[src/rtl/vga_frame_sequencer.sv]
// Raster timing and test-pattern scheduler for the colour-bar pixel generator.
// Counters, EA and frame_start are registered together; syncs trail the counters by SYNC_DLY clocks.
module vga_frame_sequencer #(
  parameter int H_VISIBLE       = 1024,
  parameter int H_FP            = 24,
  parameter int H_SYNC          = 136,
  parameter int H_BP            = 160,
  parameter int V_VISIBLE       = 768,
  parameter int V_FP            = 3,
  parameter int V_SYNC          = 6,
  parameter int V_BP            = 29,
  parameter int HS_POL          = 0,
  parameter int VS_POL          = 0,
  parameter int SYNC_DLY        = 1,
  parameter int N_MODES         = 4,
  parameter int FRAMES_PER_MODE = 60
) (
  input  logic        clk,
  input  logic        rst,
  input  logic        en,
  input  logic        mode_hold,
  input  logic        mode_next,
  output logic [10:0] count_h,
  output logic [10:0] count_v,
  output logic        EA,
  output logic        hsync,
  output logic        vsync,
  output logic        frame_start,
  output logic [2:0]  mode
);

  localparam int H_TOTAL = H_VISIBLE + H_FP + H_SYNC + H_BP;
  localparam int V_TOTAL = V_VISIBLE + V_FP + V_SYNC + V_BP;
  localparam int HS_BEG  = H_VISIBLE + H_FP;
  localparam int HS_END  = H_VISIBLE + H_FP + H_SYNC - 1;
  localparam int VS_BEG  = V_VISIBLE + V_FP;
  localparam int VS_END  = V_VISIBLE + V_FP + V_SYNC - 1;
  localparam int FC_W    = (FRAMES_PER_MODE > 1) ? $clog2(FRAMES_PER_MODE) : 1;
  localparam logic HS_ACT = (HS_POL != 0);
  localparam logic VS_ACT = (VS_POL != 0);

  logic [11:0]         h_ext, v_ext, h_nxt, v_nxt;
  logic                h_last, v_last, boundary, adv_edge;
  logic                hs_raw, vs_raw;
  logic [SYNC_DLY-1:0] hs_pipe, vs_pipe;
  logic [FC_W-1:0]     frame_cnt;
  logic                pend;

  function automatic logic [2:0] mode_inc(input logic [2:0] m);
    return (m == 3'(N_MODES - 1)) ? 3'd0 : m + 3'd1;
  endfunction

  // 12-bit compare arithmetic keeps porch/sync sums from wrapping
  assign h_ext  = {1'b0, count_h};
  assign v_ext  = {1'b0, count_v};
  assign h_last = (h_ext == 12'(H_TOTAL - 1));
  assign v_last = (v_ext == 12'(V_TOTAL - 1));

  always_comb begin
    h_nxt = h_last ? 12'd0 : h_ext + 12'd1;
    v_nxt = v_ext;
    if (h_last)
      v_nxt = v_last ? 12'd0 : v_ext + 12'd1;
  end

  assign boundary = (h_nxt == 12'd0) && (v_nxt == 12'd0);
  assign adv_edge = en && boundary;
  assign hs_raw   = (h_ext >= 12'(HS_BEG)) && (h_ext <= 12'(HS_END));
  assign vs_raw   = (v_ext >= 12'(VS_BEG)) && (v_ext <= 12'(VS_END));

  // Raster stage: counters, EA, frame_start and sync delay line
  always_ff @(posedge clk or posedge rst) begin
    if (rst) begin
      count_h     <= 11'(H_TOTAL - 1);
      count_v     <= 11'(V_TOTAL - 1);
      EA          <= 1'b0;
      frame_start <= 1'b0;
      hs_pipe     <= '0;
      vs_pipe     <= '0;
    end else if (!en) begin
      count_h     <= 11'(H_TOTAL - 1);
      count_v     <= 11'(V_TOTAL - 1);
      EA          <= 1'b0;
      frame_start <= 1'b0;
      hs_pipe     <= '0;
      vs_pipe     <= '0;
    end else begin
      count_h     <= h_nxt[10:0];
      count_v     <= v_nxt[10:0];
      EA          <= (h_nxt < 12'(H_VISIBLE)) && (v_nxt < 12'(V_VISIBLE));
      frame_start <= boundary;
      hs_pipe[0]  <= hs_raw;
      vs_pipe[0]  <= vs_raw;
      for (int i = 1; i < SYNC_DLY; i++) begin
        hs_pipe[i] <= hs_pipe[i-1];
        vs_pipe[i] <= vs_pipe[i-1];
      end
    end
  end

  assign hsync = hs_pipe[SYNC_DLY-1] ? HS_ACT : ~HS_ACT;
  assign vsync = vs_pipe[SYNC_DLY-1] ? VS_ACT : ~VS_ACT;

  // Mode scheduler: survives en=0, only async reset clears it.
  // A request arriving on the boundary edge itself stays pending for the next frame.
  always_ff @(posedge clk or posedge rst) begin
    if (rst) begin
      mode      <= 3'd0;
      frame_cnt <= '0;
      pend      <= 1'b0;
    end else begin
      if (mode_next)
        pend <= 1'b1;
      else if (adv_edge)
        pend <= 1'b0;
      if (adv_edge) begin
        if (pend) begin
          mode      <= mode_inc(mode);
          frame_cnt <= '0;
        end else if (!mode_hold) begin
          if (frame_cnt == FC_W'(FRAMES_PER_MODE - 1)) begin
            mode      <= mode_inc(mode);
            frame_cnt <= '0;
          end else begin
            frame_cnt <= frame_cnt + 1'b1;
          end
        end
      end
    end
  end

endmodule

[config.mk]
export PLATFORM = asap7
export DESIGN_NAME = vga_frame_sequencer
export DESIGN_NICKNAME = d
export VERILOG_FILES = /design/src/rtl/vga_frame_sequencer.sv
export SDC_FILE = /design/constraint.sdc
export NUM_CORES = 1
export LEC_CHECK = 0
export BUFFER_PORTS_ARGS = -buffer_cell BUFx2_ASAP7_75t_R
export CELL_PAD_IN_SITES_DETAIL_PLACEMENT = 0
export CELL_PAD_IN_SITES_GLOBAL_PLACEMENT = 1
export CORE_ASPECT_RATIO = 0.5
export CORE_MARGIN = 1.5
export CORE_UTILIZATION = 50
export CORNER = BC
export CTS_CLUSTER_SIZE = 30
export DETAILED_ROUTE_END_ITERATION = 8
export PLACE_DENSITY_LB_ADDON = 0.1
export REMOVE_ABC_BUFFERS = 1
export SYNTH_ARGS = -nofsm -noshare
export SYNTH_HDL_FRONTEND = slang
export SYNTH_SLANG_ARGS = --single-unit
[constraint.sdc]
# times in ps, capacitances in fF
create_clock -name clk -period 919 [get_ports clk]
set_input_delay 137.85 -clock clk [delete_from_list [all_inputs] [get_ports clk]]
set_output_delay 137.85 -clock clk [all_outputs]
set_load 10 [all_outputs]
[asap7_excerpts/config.mk]
# Excerpt of asap7/config.mk
# A value set with ?= is a default, which the design's own settings replace.
export DONT_USE_CELLS          = *x1p*_ASAP7* *xp*_ASAP7*
export DONT_USE_CELLS          += SDF* ICG*
export MIN_ROUTING_LAYER       ?= M2
export MIN_CLK_ROUTING_LAYER   ?= M4
export MAX_ROUTING_LAYER       ?= M7
[asap7_excerpts/tech.lef]
# Excerpt of asap7/lef/asap7_tech_1x_201209.lef
LAYER M2
  TYPE ROUTING ;
  DIRECTION HORIZONTAL ;
  WIDTH 0.018 ;
  PITCH 0.045 0.036 ;
END M2
LAYER M3
  TYPE ROUTING ;
  DIRECTION VERTICAL ;
  PITCH 0.036 ;
  WIDTH 0.018 ;
END M3
LAYER M4
  TYPE ROUTING ;
  DIRECTION HORIZONTAL ;
  PITCH 0.048 ;
  WIDTH 0.024 ;
END M4
LAYER M5
  TYPE ROUTING ;
  DIRECTION VERTICAL ;
  PITCH 0.048 ;
  WIDTH 0.024 ;
END M5
LAYER M6
  TYPE ROUTING ;
  DIRECTION HORIZONTAL ;
  PITCH 0.064 ;
  WIDTH 0.032 ;
END M6
LAYER M7
  TYPE ROUTING ;
  DIRECTION VERTICAL ;
  PITCH 0.064 ;
  WIDTH 0.032 ;
  TYPE ROUTING ;
  DIRECTION VERTICAL ;
END M7
# Excerpt of asap7/lef/asap7sc7p5t_28_R_1x_220121a.lef
SITE asap7sc7p5t
  CLASS CORE ;
  SIZE 0.054 BY 0.270 ;
END asap7sc7p5t
[asap7_excerpts/setRC.tcl]
# Excerpt of asap7/setRC.tcl
# Resistance in kohm and capacitance in fF, per um of wire. Final timing uses extracted values instead.
set_layer_rc -layer M2 -resistance 4.62311E-02 -capacitance 1.84542E-01
set_layer_rc -layer M3 -resistance 3.63251E-02 -capacitance 1.53955E-01
set_layer_rc -layer M4 -resistance 2.03083E-02 -capacitance 1.89434E-01
set_layer_rc -layer M5 -resistance 1.93005E-02 -capacitance 1.71593E-01
set_layer_rc -layer M6 -resistance 1.18619E-02 -capacitance 1.76146E-01
set_layer_rc -layer M7 -resistance 1.25311E-02 -capacitance 1.47030E-01
set_wire_rc -signal -resistance 3.23151E-02 -capacitance 1.73323E-01
set_wire_rc -clock -resistance 5.13971E-02 -capacitance 1.44549E-01
[asap7_excerpts/cells.lib]
/* Parts of the Liberty data used for synthesis and timing (excerpt, values as in the source). It
   holds, for a selection of cell families, the type with the most total area after synthesis (run
   1). Some cells of the worst setup path after synthesis (run 1) are included. Some of that path's
   arcs have their delay table, in full. Where several tables fit an arc's edges, the slowest sets
   its delay; tables that set no delay on this path are left out. The other tables are samples, cut
   to their first index points. Units and nominal conditions, the same in each file, are given once.
   Other cells, attributes and tables are omitted. */
/* asap7/lib/NLDM/asap7sc7p5t_AO_RVT_FF_nldm_211120.lib.gz */
library (asap7sc7p5t_AO_RVT_FF_nldm_211120) {
  delay_model : table_lookup;
  capacitive_load_unit (1,ff);
  leakage_power_unit : "1pW";
  time_unit : "1ps";
  voltage_unit : "1V";
  nom_temperature : 0;
  nom_voltage : 0.77;
  operating_conditions (PVT_0P77V_0C) {
    process : 1;
    temperature : 0;
    voltage : 0.77;
  }
  power_lut_template (power_template_7x7_x1) {
    variable_1 : input_transition_time;
    variable_2 : total_output_net_capacitance;
  }
  cell (AO21x1_ASAP7_75t_R) {
    area : 0.08748;
    leakage_power () {
      value : 82.0151;
    }
    pin (Y) {
      direction : output;
      function : "(A1 * A2) + (B)";
      internal_power () {
        related_pin : "B";
        when : "(!A1 * !A2)";
        rise_power (power_template_7x7_x1) {
          index_1 ("5, 10");
          index_2 ("0.72, 1.44");
          values ( \
            "0.124563, 0.130423", \
            "0.118582, 0.123404" \
          );
        }
      }
    }
    pin (A1) {
      direction : input;
      capacitance : 0.620008;
      rise_capacitance : 0.620008;
      fall_capacitance : 0.611597;
    }
    pin (A2) {
      direction : input;
      capacitance : 0.634173;
      rise_capacitance : 0.634173;
      fall_capacitance : 0.634001;
    }
    pin (B) {
      direction : input;
      capacitance : 0.634463;
      rise_capacitance : 0.626818;
      fall_capacitance : 0.634463;
    }
  }
}
/* asap7/lib/NLDM/asap7sc7p5t_INVBUF_RVT_FF_nldm_220122.lib.gz */
library (asap7sc7p5t_INVBUF_RVT_FF_nldm_211120) {
  cell (INVx1_ASAP7_75t_R) {
    area : 0.04374;
    leakage_power () {
      value : 32.6162;
    }
    pin (Y) {
      direction : output;
      function : "!A";
    }
    pin (A) {
      direction : input;
      capacitance : 0.683716;
      rise_capacitance : 0.683678;
      fall_capacitance : 0.683716;
    }
  }
}
/* asap7/lib/NLDM/asap7sc7p5t_OA_RVT_FF_nldm_211120.lib.gz */
library (asap7sc7p5t_OA_RVT_FF_nldm_211120) {
  lu_table_template (delay_template_7x7_x1) {
    variable_1 : input_net_transition;
    variable_2 : total_output_net_capacitance;
  }
  cell (OA211x2_ASAP7_75t_R) {
    area : 0.11664;
    pin (Y) {
      direction : output;
      function : "(A1 * B * C) + (A2 * B * C)";
      timing () {
        related_pin : "B";
        timing_sense : positive_unate;
        timing_type : combinational;
        when : "(A1 * A2 * C)";
        cell_fall (delay_template_7x7_x1) {
          index_1 ("5, 10, 20, 40, 80, 160, 320");
          index_2 ("1.44, 2.88, 5.76, 11.52, 23.04, 46.08, 92.16");
          values ( \
            "25.5709, 28.4498, 33.0229, 40.6906, 54.6497, 81.6411, 135.344", \
            "27.1545, 30.0301, 34.6137, 42.2793, 56.2518, 83.2508, 136.919", \
            "30.2822, 33.1619, 37.7473, 45.4664, 59.4371, 86.4662, 140.152", \
            "37.2423, 40.0897, 44.6696, 52.339, 66.1468, 93.1346, 146.809", \
            "48.6831, 51.7503, 56.5542, 64.3494, 78.3568, 105.297, 158.872", \
            "65.2794, 68.6959, 73.9071, 82.1731, 96.3258, 123.216, 176.919", \
            "90.0987, 93.9446, 99.7867, 108.586, 123.282, 150.49, 204.032" \
          );
        }
      }
    }
    pin (A1) {
      direction : input;
      capacitance : 0.541166;
      rise_capacitance : 0.536639;
      fall_capacitance : 0.541166;
    }
    pin (A2) {
      direction : input;
      capacitance : 0.570419;
      rise_capacitance : 0.570067;
      fall_capacitance : 0.570419;
    }
    pin (B) {
      direction : input;
      capacitance : 0.437017;
      rise_capacitance : 0.437017;
      fall_capacitance : 0.430291;
    }
    pin (C) {
      direction : input;
      capacitance : 0.447261;
      rise_capacitance : 0.447261;
      fall_capacitance : 0.439142;
    }
  }
  cell (OAI21x1_ASAP7_75t_R) {
    area : 0.11664;
    leakage_power () {
      value : 91.5746;
    }
    pin (Y) {
      direction : output;
      function : "(!A1 * !A2) + (!B)";
    }
    pin (A1) {
      direction : input;
      capacitance : 1.23921;
      rise_capacitance : 1.23921;
      fall_capacitance : 1.22492;
    }
    pin (A2) {
      direction : input;
      capacitance : 1.07892;
      rise_capacitance : 1.07761;
      fall_capacitance : 1.07892;
    }
    pin (B) {
      direction : input;
      capacitance : 1.37889;
      rise_capacitance : 1.37827;
      fall_capacitance : 1.37889;
    }
  }
}
/* asap7/lib/NLDM/asap7sc7p5t_SIMPLE_RVT_FF_nldm_211120.lib.gz */
library (asap7sc7p5t_SIMPLE_RVT_FF_nldm_250407) {
  cell (XNOR2x2_ASAP7_75t_R) {
    area : 0.16038;
    cell_leakage_power : 154.365;
    leakage_power () {
      value : 154.365;
    }
    pin (Y) {
      direction : output;
      function : "(A * B) + (!A * !B)";
    }
    pin (A) {
      direction : input;
      capacitance : 1.08224;
      rise_capacitance : 1.07583;
      fall_capacitance : 1.08224;
    }
    pin (B) {
      direction : input;
      capacitance : 1.01434;
      rise_capacitance : 1.01434;
      fall_capacitance : 0.918217;
    }
  }
}
/* asap7/lib/NLDM/asap7sc7p5t_SEQ_RVT_FF_nldm_220123.lib */
library (asap7sc7p5t_SEQ_RVT_FF_nldm_220123) {
  lu_table_template (delay_template_7x7) {
    variable_1 : input_net_transition;
    variable_2 : total_output_net_capacitance;
  }
  power_lut_template (passive_power_template_7x1) {
    variable_1 : input_transition_time;
  }
  cell (DFFASRHQNx1_ASAP7_75t_R) {
    area : 0.37908;
    leakage_power () {
      value : 190.671;
    }
    pin (QN) {
      direction : output;
      function : "IQN";
      timing () {
        related_pin : "CLK";
        timing_sense : non_unate;
        timing_type : rising_edge;
        cell_fall (delay_template_7x7) {
          index_1 ("5, 10, 20, 40, 80, 160, 320");
          index_2 ("0.72, 1.44, 2.88, 5.76, 11.52, 23.04, 46.08");
          values ( \
            "36.5224, 40.4407, 46.7566, 56.3899, 71.9257, 99.6584, 153.253", \
            "38.0546, 41.9779, 48.2945, 57.9249, 73.4601, 101.169, 154.744", \
            "40.8568, 44.7739, 51.0991, 60.73, 76.2625, 103.966, 157.508", \
            "45.0069, 48.9207, 55.2367, 64.8754, 80.4174, 108.155, 161.747", \
            "50.5199, 54.4289, 60.7485, 70.3828, 85.9414, 113.695, 167.257", \
            "57.7569, 61.6462, 67.9493, 77.5765, 93.1119, 120.851, 174.49", \
            "66.8251, 70.6945, 76.9778, 86.5942, 102.135, 129.85, 183.41" \
          );
        }
      }
    }
    pin (CLK) {
      direction : input;
      capacitance : 0.503152;
      rise_capacitance : 0.503152;
      fall_capacitance : 0.502958;
      internal_power () {
        when : "(!D * !RESETN * !SETN * !QN)";
        rise_power (passive_power_template_7x1) {
          index_1 ("5, 10");
          values ( \
            "0.3345, 0.32966" \
          );
        }
      }
    }
    pin (D) {
      direction : input;
      capacitance : 0.623429;
      rise_capacitance : 0.623429;
      fall_capacitance : 0.620511;
    }
    pin (RESETN) {
      direction : input;
      capacitance : 0.802909;
      rise_capacitance : 0.802909;
      fall_capacitance : 0.800303;
    }
    pin (SETN) {
      direction : input;
      capacitance : 1.16446;
      rise_capacitance : 1.16211;
      fall_capacitance : 1.16446;
    }
    ff (IQN,IQNN) {
      clear : "!SETN";
      clocked_on : "CLK";
      next_state : "!D";
      preset : "!RESETN";
    }
  }
}
# The excerpt's cells in the synthesized netlist (run 1)

Instances and area:

| cell type                     | count | area of all instances (sq um) |
|---|---|---|
| DFFASRHQNx1                   | 36    | 13.647 |
| AO21x1                        | 22    | 1.925 |
| XNOR2x2                       | 11    | 1.764 |
| OAI21x1                       | 15    | 1.750 |
| INVx1                         | 39    | 1.706 |
| OA211x2                       | 5     | 0.583 |
| types not in the excerpt (26) | 107   | 10.848 |
| all cells                     | 235   | 32.222 |

# Cell delays on the worst setup path before layout (run 1)

No wires, ideal clock.

Path type: register to register
Launch clock arrival: 0.0 ps

Arcs:

| cell type   | arc       | transitions  | slew at the input (ps) | output load (fF) | cell delay (ps) |
|---|---|---|---|---|---|
| DFFASRHQNx1 | CLK to QN | rise to fall | 0.0                    | 4.60             | 51.0 |
| OR5x2       | C to Y    | fall to fall | 35.0                   | 4.56             | 49.3 |
| OR2x2       | B to Y    | fall to fall | 22.5                   | 1.33             | 21.1 |
| BUFx6f      | A to Y    | fall to fall | 8.0                    | 6.46             | 14.6 |
| OR5x1       | B to Y    | fall to fall | 8.9                    | 3.21             | 37.7 |
| OA211x2     | A2 to Y   | fall to fall | 24.3                   | 1.46             | 27.9 |
| OA211x2     | B to Y    | fall to fall | 11.4                   | 1.64             | 28.0 |
| AND5x2      | D to Y    | fall to fall | 11.8                   | 10.66            | 34.0 |
| NAND3x2     | C to Y    | fall to rise | 30.3                   | 2.91             | 21.3 |
| OA21x2      | A2 to Y   | rise to rise | 25.4                   | 0.62             | 18.9 |

Data arrival time: 303.8 ps
Required time: 904.3 ps
Setup slack: 600.5 ps

==> run metrics, run 1 <==
status=complete, no violations; Sw Share=0.4337; non-filler cells, final=approximately 340; power per cell area=between 5000 and 6000 mW/mm2; final setup violation count=0; Clock Sinks=36; post-CTS setup buffer count=0; R2R depth=8; Vias=around 2300; ranking of synthesized cells by area=DFFASRHQNx1 (42%), AO21x1 (6.0%), XNOR2x2 (5.5%); Worst-path clk slew=around 16 ps; Setup WS post-layout=a little under 600 ps; clock power share=0.210; Initial Util=0.5262; Power, Total=around 0.19 mW; WL per Instance=~1.9 um; Post-Place Cells=approximately 330; DRT antenna net count=0; Initial DRC Count=67; period utilisation layout=0.3635; setup TNS=0 ps; Rel. slew slack=0.6988; Yosys cell types=32; drc violations=0; Final nets=304; cell area after synthesis=between 30 and 40 um2; master of the slowest instance on the critical path=DFFASRHQNx1; max incr delay on CP=57 ps; Die Footprint=about 120 um2; Clk Latency, worst-skew pair=42 ps; Power Internal=roughly 0.11 mW; logic gate share of total power=0.460; fin crit period=around 330 ps; Post-CTS Resized=0; CP dominant cell by count=OA211x2; CP Capture Type=flip-flop; number of buffers added on ports=33; # diodes=0; Die Y=between 8 and 9 um; First-pass DRT Iterations=3; Cells after Synth=about 240; peak supply drop=1524 uV; crit path cell chain=OR5x2 > OR2x2 > OR5x1 > OA211x2 > OA211x2 > AND5x2 > NAND3x2 > OA21x2; clk root buf=BUFx4; YS warnings=1; sequential element share of the synthesized area=0.4235; core region area=approximately 60 um2; Slew Limit Fails=0; Peak Freq=2994 MHz; Async S/R FF share, synth=1.000; final WL=628 um; largest net degree at the start of global routing=37; hold_buf cts=0; std cell rows=20; startpoint types=flip-flop; Max-Cap Viols=0; post-detailed-placement half-perimeter wirelength=about 470 um; P_sw=between 0.08 and 0.09 mW; RSZ-0062 raised after global routing=false; Hold Slack=around 45 ps; CP required=~950 ps; Top Ports=34; worst hold path class=flip-flop to flip-flop; Reg power frac=0.330; WS Path Type=flip-flop to flip-flop; layout cell share with drive strength beyond 1=0.2776; Max FO, Critical Path=10; Worst-Margin Slew=between 90 and 100 ps; most numerous cell in the Yosys netlist=INVx1; clock buffer count from CTS=5; Min-Delay Path Depth=2; Synth top area share=0.4235; register bit total from synthesis=36; Area growth, synth to finish=15.70%; critical path arrival=roughly 360 ps; leakage=20.83 nW; top cell type by total area after synthesis=DFFASRHQNx1; Vias/cell=between 6 and 7; Chip Width=roughly 14 um; vias in the first global route=2155; Final Skew=~2.4 ps; Fin. Hold Viols=0; GRT overflow=0; final-layout fill cell count=between 300 and 400; routability cong.=roughly 0.54; DP Worst Slack=between 500 and 600 ps; H-tree depth=2; first-pass GRT wire length=a little over 1000 um; Avg Inst Size Synth=around 0.14 um2; top_reg_cell synth=DFFASRHQNx1; Clock Path Buffers=2; CTS tree=done; GRT Util Overall=0.06223; Post-synth top cells=INVx1 (39), DFFASRHQNx1 (36), AO21x1 (22)
==> worst paths after layout <==
check                      slack (ps)        from          to
max in group asynchronous         746         rst  count_v[0]
setup reg to reg                  585  count_h[3]     mode[2]
setup / recovery                  585  count_h[3]     mode[2]
hold / removal                     45     mode[2]     mode[2]
hold reg to reg                    45     mode[2]     mode[2]
min in group asynchronous         121         rst     mode[0]
==> critical path, delay by kind of cell (launching register included) <==
family / cells / cell delay, ps
compound gates: 3 / 76
flops: 1 / 57
simple gates: 5 / 182
==> cell usage in the layout, fill, tap and decap left out, drive strengths merged <==
cell / count
AO21: 22
TIEHI: 36
NAND2: 13
NOR2: 11
OR2: 3
OAI21: 15
AO31: 1
OR4: 7
AND4: 10
DFFASRHQN: 36
AND3: 9
AND2: 9
AND5: 4
AO221: 2
OA21: 3
OA31: 1
BUF: 41
OR3: 14
INV: 39
NOR3: 1
NAND3: 1
XNOR2: 12
OA211: 5
OR5: 4
==> final cells by class <==
type                    count  area, um2  area share
clock buffers               7     0.8165     0.02190
tie cells                  36      1.575     0.04224
well taps                  40      1.166     0.03129
flip-flops and latches     36      13.65      0.3661
multi-input cells         147      15.88      0.4259
inverters                  39      1.706     0.04576
repair buffers             34      2.493     0.06688
==> cell families after synthesis <==
family	synth area share
other	0.001357
buffers and inverters	0.08235
DFF	0.4235
AOI/OAI and AO/OA	0.1647
and+or+nand+nor	0.2679
xor gates and xnor gates	0.06018
==> power by group through the flow <==
stage | clock [mW] | combinational [mW] | sequential [mW]
after floorplan | 0 | 0.0737 | 0.0648
after global placement | 0 | 0.0881 | 0.0645
after detailed placement | 0 | 0.0885 | 0.0645
after CTS | 0.0411 | 0.0886 | 0.0634
after global routing | 0.0432 | 0.0917 | 0.0640
final | 0.0405 | 0.0885 | 0.0634
==> through the flow <==
| step | cell area [um2] | util |
|---|---|---|
| 6_report | 37.28 | 0.6088 |
| 5_1_grt | 37.28 | 0.6088 |
| 4_1_cts | 37.28 | 0.6088 |
| 3_5_place_dp | 36.46 | 0.5955 |
| 3_3_place_gp | 36.46 | 0.5955 |
| 2_1_floorplan | 32.81 | - |
==> metal layers <==
layer  track usage  up-vias  routed length, um
M7               0        -                  0
M6               0        0                  0
M5         0.01875        0                 20
M4         0.03030       27                 69
M3          0.1201      133                299
M2          0.1361     1292                238
M1               -      884                  -
==> sequential cells by signal (all words and copies together) (netlist names) <==
register and count:
pend 1, EA 1, count_v 11, mode 3
count_h 11, frame_cnt 6, frame_start 1, hs_pipe 1
vs_pipe 1
Power figures use the tool's default switching activity.
==> run 2: changes to the inputs <==
Settings changed: CORE_UTILIZATION 50 to 46.
Clock period 919 ps to 330 ps, I/O delays scaled along.
==> run 2 against run 1 <==
Critical path depth unchanged; die area increased by 6.3%; fmax increased by 6.3%; sequential cell count unchanged; via count increased by 0.77%; global-route usage about the same; clock power increased to 3.6 times the previous value; combinational power increased to 3.0 times the previous value; routed wire length increased by 3.0%; non-clock buffer count increased by 10; critical path type unchanged; highest routed layer unchanged.
==> run metrics, run 2 (synthesis results as in run 1) <==
post-CTS setup buffer count=0; CP dominant cell by count=OA211x2; most frequent cells in the layout=INVx1 (39), DFFASRHQNx1 (36), TIEHIx1 (36); CP required=roughly 360 ps; critical path arrival=~340 ps; Setup WS post-layout=15.81 ps; Vias=2354; Max-Cap Viols=0; Reg power frac=0.289; Die Y=just under 9 um; Clk Latency, worst-skew pair=about 42 ps; Top Registers=count_h x11, count_v x11, frame_cnt x6; Initial Util=0.4827; leakage=about 22 nW; First-pass DRT Iterations=4; routed length on M4=around 73 um; Max FO, Critical Path=10; Worst-Margin Slew=~90 ps; period utilisation layout=0.9521; Top Ports=34; largest net degree at the start of global routing=37; DP Worst Slack=between 20 and 25 ps; GRT Util Overall=0.06196; Peak Freq=roughly 3200 MHz; commonest non-fill, non-tap cell in the layout=INVx1; R2R setup slack=16 ps; GRT overflow=0; vias in the first global route=approximately 2200; power per cell area=about 15000 mW/mm2; Min-Delay Path Depth=3; WL per Instance=between 1.5 and 2 um; Area growth, synth to finish=19.64%; # diodes=0; crit path cell chain=OR5x2 > OR2x2 > OR5x1 > OA211x2 > OA211x2 > AND5x2 > NAND3x2 > OA21x2; hold_buf cts=0; worst hold path class=primary input to flip-flop; Worst-path clk slew=about 16 ps; Clock Sinks=36; P_sw=between 0.2 and 0.25 mW; min-delay src=mode_next; routed length on M2=249 um; R2R depth=8; logic gate share of total power=0.458; final setup violation count=0; first-pass GRT wire length=~1100 um; H-tree depth=2; Vias/cell=between 6 and 7; Power Internal=0.3428 mW; clock power share=0.253; routability cong.=around 0.52; max incr delay on CP=between 50 and 60 ps; DRT antenna net count=0; RSZ-0062 raised after global routing=false; WHS Endpoint=pend; Final nets=314; layout cell share with drive strength beyond 1=0.3032; final WL=647 um; Clock Path Buffers=2; Critical R2R Capture=mode[2]; WS Path Type=flip-flop to flip-flop; fin crit period=314.2 ps; Critical R2R Launch=count_h[0]; peak supply drop=just over 4000 uV; master of the slowest instance on the critical path=DFFASRHQNx1; Initial DRC Count=29; Final Skew=approximately 2.6 ps; core region area=about 67 um2; CTS tree=done; post-detailed-placement half-perimeter wirelength=around 500 um; Sw Share=0.4113; final-layout fill cell count=between 300 and 400; Die Footprint=roughly 130 um2; M3 routed WL=306 um; Slew Limit Fails=0; Chip Width=around 15 um; Fin. Hold Viols=0; drc violations=0; CP Capture Type=flip-flop; std cell rows=21; clock buffer count from CTS=5; startpoint types=flip-flop; Post-CTS Resized=0; number of buffers added on ports=33; status=complete, no violations; setup TNS=0 ps; clk root buf=BUFx4; Rel. slew slack=0.7129
==> run 2: cell count changes in the layout (fill, tap and decap cells not counted) <==
cell | before | now
BUFx12 | 1 | 2
BUFx2 | 34 | 33
BUFx3 | 1 | 11
BUFx8 | 0 | 1
==> run 2: worst max path at each step <==
stage / from / to / slack (ps) / cells after the start
final: count_h[0] / mode[2] / 16 / 8
after global routing: count_h[0] / mode[2] / 10 / 8
after CTS: count_h[0] / mode[2] / 18 / 8
after floorplan: count_h[9] / mode[2] / 9 / 8
after global placement: count_h[0] / mode[2] / 24 / 8
after detailed placement: count_h[0] / mode[2] / 20 / 8
==> run 2: power by group through the flow <==
stage	Clock, mW	Combinational (mW)	Sequential (mW)
after global placement	0	0.266	0.172
after global routing	0.155	0.277	0.170
after detailed placement	0	0.267	0.172
after floorplan	0	0.205	0.180
final	0.147	0.267	0.169
after CTS	0.149	0.267	0.169
==> run 2: worst max-delay path: cells and delay by family (launching register included) <==
kind | cells | cell delay [ps]
DFF | 1 | 51
and+or+nand+nor | 5 | 170
AOI/OAI and AO/OA | 3 | 77
==> run 2: layout make-up <==
type,instances,area (um2),area share
clock buffer,8,1.152,0.02988
inverter,39,1.706,0.04425
multi-input combinational,147,15.88,0.4119
sequential,36,13.65,0.3540
tap,42,1.225,0.03177
tie,36,1.575,0.04085
timing repair buffer,44,3.368,0.08737
==> run 2: layer usage <==
layer / GRT usage / part of all wire
M7: 0 / 0
M6: 0 / 0
M5: 0.01616 / 0.028
M4: 0.03405 / 0.11
M3: 0.1188 / 0.47
M2: 0.1339 / 0.38
==> run 2: per-stage QoR <==
stage	std cells	total power, mW	utilization	hold WS (ps)	area (um2)
2_1_floorplan	258	0.3856	-	43.38	32.81
3_3_place_gp	344	0.4379	0.5603	45.00	37.40
3_5_place_dp	344	0.4385	0.5603	46.59	37.40
4_1_cts	352	0.5848	0.5775	15.52	38.55
5_1_grt	352	0.6017	0.5775	16.02	38.55
6_report	352	0.5823	0.5775	16.62	38.55
==> run 3: changes to the inputs <==
Settings changed: PLACE_DENSITY from default to 0.9, PLACE_DENSITY_LB_ADDON 0.1 to default.
==> run 3 against run 2 <==
First-iteration DRC count up 83%; cell area down 0.64%; non-clock buffer count unchanged; register-to-register slack worse by 7 ps; critical path depth unchanged; largest cell class unchanged.
==> run metrics, run 3 (synthesis results as in run 1) <==
first-pass GRT wire length=~1000 um; Clock Path Buffers=2; Reg area=13.65 um2; Max FO, Critical Path=10; RSZ-0062 raised after global routing=false; Clock Sinks=36; Worst-Margin Slew=around 170 ps; Multi-input gate area=about 16 um2; First-pass DRT Iterations=4; Vias=2408; Power, Total=roughly 0.55 mW; power per cell area=about 14000 mW/mm2; M3 routed WL=between 300 and 400 um; Area growth, synth to finish=18.87%; WL per Instance=1.793 um; Initial DRC Count=53; CTS tree=done; Top Registers=count_h x11, count_v x11, frame_cnt x6; final setup violation count=0; Final Skew=between 2 and 3 ps; clock buffer count from CTS=5; Slew Limit Fails=0; WS Path Type=flip-flop to flip-flop; post-CTS setup buffer count=0; Vias/cell=~7; final-layout fill cell count=between 300 and 400; std cell rows=21; post-detailed-placement half-perimeter wirelength=~490 um; CP required=about 360 ps; Chip Width=around 15 um; routed length on M4=~50 um; GRT Util Overall=0.05982; startpoint types=flip-flop; hold_buf cts=0; Worst-path clk slew=17 ps; vias in the first global route=roughly 2300; leakage=around 22 nW; routed length on M2=219 um; final WL=between 600 and 700 um; most frequent cells in the layout=INVx1 (39), DFFASRHQNx1 (36), TIEHIx1 (36); routability cong.=0.5180; period utilisation layout=0.9741; Clk Latency, worst-skew pair=roughly 42 ps; drc violations=0; layout cell share with drive strength beyond 1=0.3032; Rel. slew slack=0.4651; setup TNS=0 ps; peak supply drop=4310 uV; Post-CTS Resized=0; GRT overflow=0; fin crit period=321.5 ps; DRT antenna net count=0; Max-Cap Viols=0; status=complete, no violations; largest net degree at the start of global routing=23; # diodes=0; Initial Util=0.4827; top sig layer=M5; Die Y=8.918 um; Top Ports=34; Final nets=approximately 310; worst hold path class=primary input to flip-flop; critical path arrival=around 350 ps; Peak Freq=just over 3000 MHz; R2R setup slack=roughly 8.5 ps; core region area=between 60 and 70 um2; clk root buf=BUFx4; Die Footprint=132.3 um2; commonest non-fill, non-tap cell in the layout=INVx1; H-tree depth=2; Fin. Hold Viols=0; CP Capture Type=flip-flop; number of buffers added on ports=33
## run 3: changes by cell type in the layout (fill, tap and decap cells not counted), sizes merged
cell  delta
BUF      -2
INV      +2
## run 3: per-layer routing
metal	GRT usage	vias up
M7	0	-
M6	0	0
M5	0.02326	0
M4	0.01921	39
M3	0.1313	128
M2	0.1173	1336
M1	-	905
## run 3: through the flow
step	std cells	area (um2)	setup WS, ps	hold slack [ps]	utilization
floorplan	258	32.81	9.211	43.38	-
global placement	344	37.40	17.62	45.03	0.5603
detailed placement	344	37.40	12.54	47.03	0.5603
CTS	352	38.30	10.14	15.33	0.5738
global route	352	38.30	1.365	14.98	0.5738
finish	352	38.30	8.550	16.22	0.5738
## run 3: cell type report
cell class,count,share of cell area
inverters,39,0.04454
clock buffers,6,0.01941
multi-input cells,147,0.4145
well taps,42,0.03198
flip-flops and latches,36,0.3563
repair buffers,44,0.08793
tie cells,36,0.04111
clock inverters,2,0.004187
## run 3: worst max-delay path, stage by stage, from the launching register on
cell and delay (ps):
DFFASRHQNx1 52, OR5x2 46, OR2x2 31, OR5x1 42, OA211x2 29, OA211x2 28
AND5x2 35, NAND3x2 23, OA21x2 19
## run 3: worst paths after layout
check | startpoint | endpoint | depth (start not counted)
hold reg to reg | mode[2] | mode[2] | 2
min in group asynchronous | rst | count_v[7] | 2
setup / recovery | count_h[1] | mode[2] | 8
max in group asynchronous | rst | frame_start | 3
hold / removal | mode_next | pend | 3
setup reg to reg | count_h[1] | mode[2] | 8
## run 3: report_power, final
group          internal [mW]  switching, mW  leakage (nW)
logic                  0.103          0.163          17.1
registers              0.148         0.0190          4.17
clock network         0.0601         0.0604         0.723
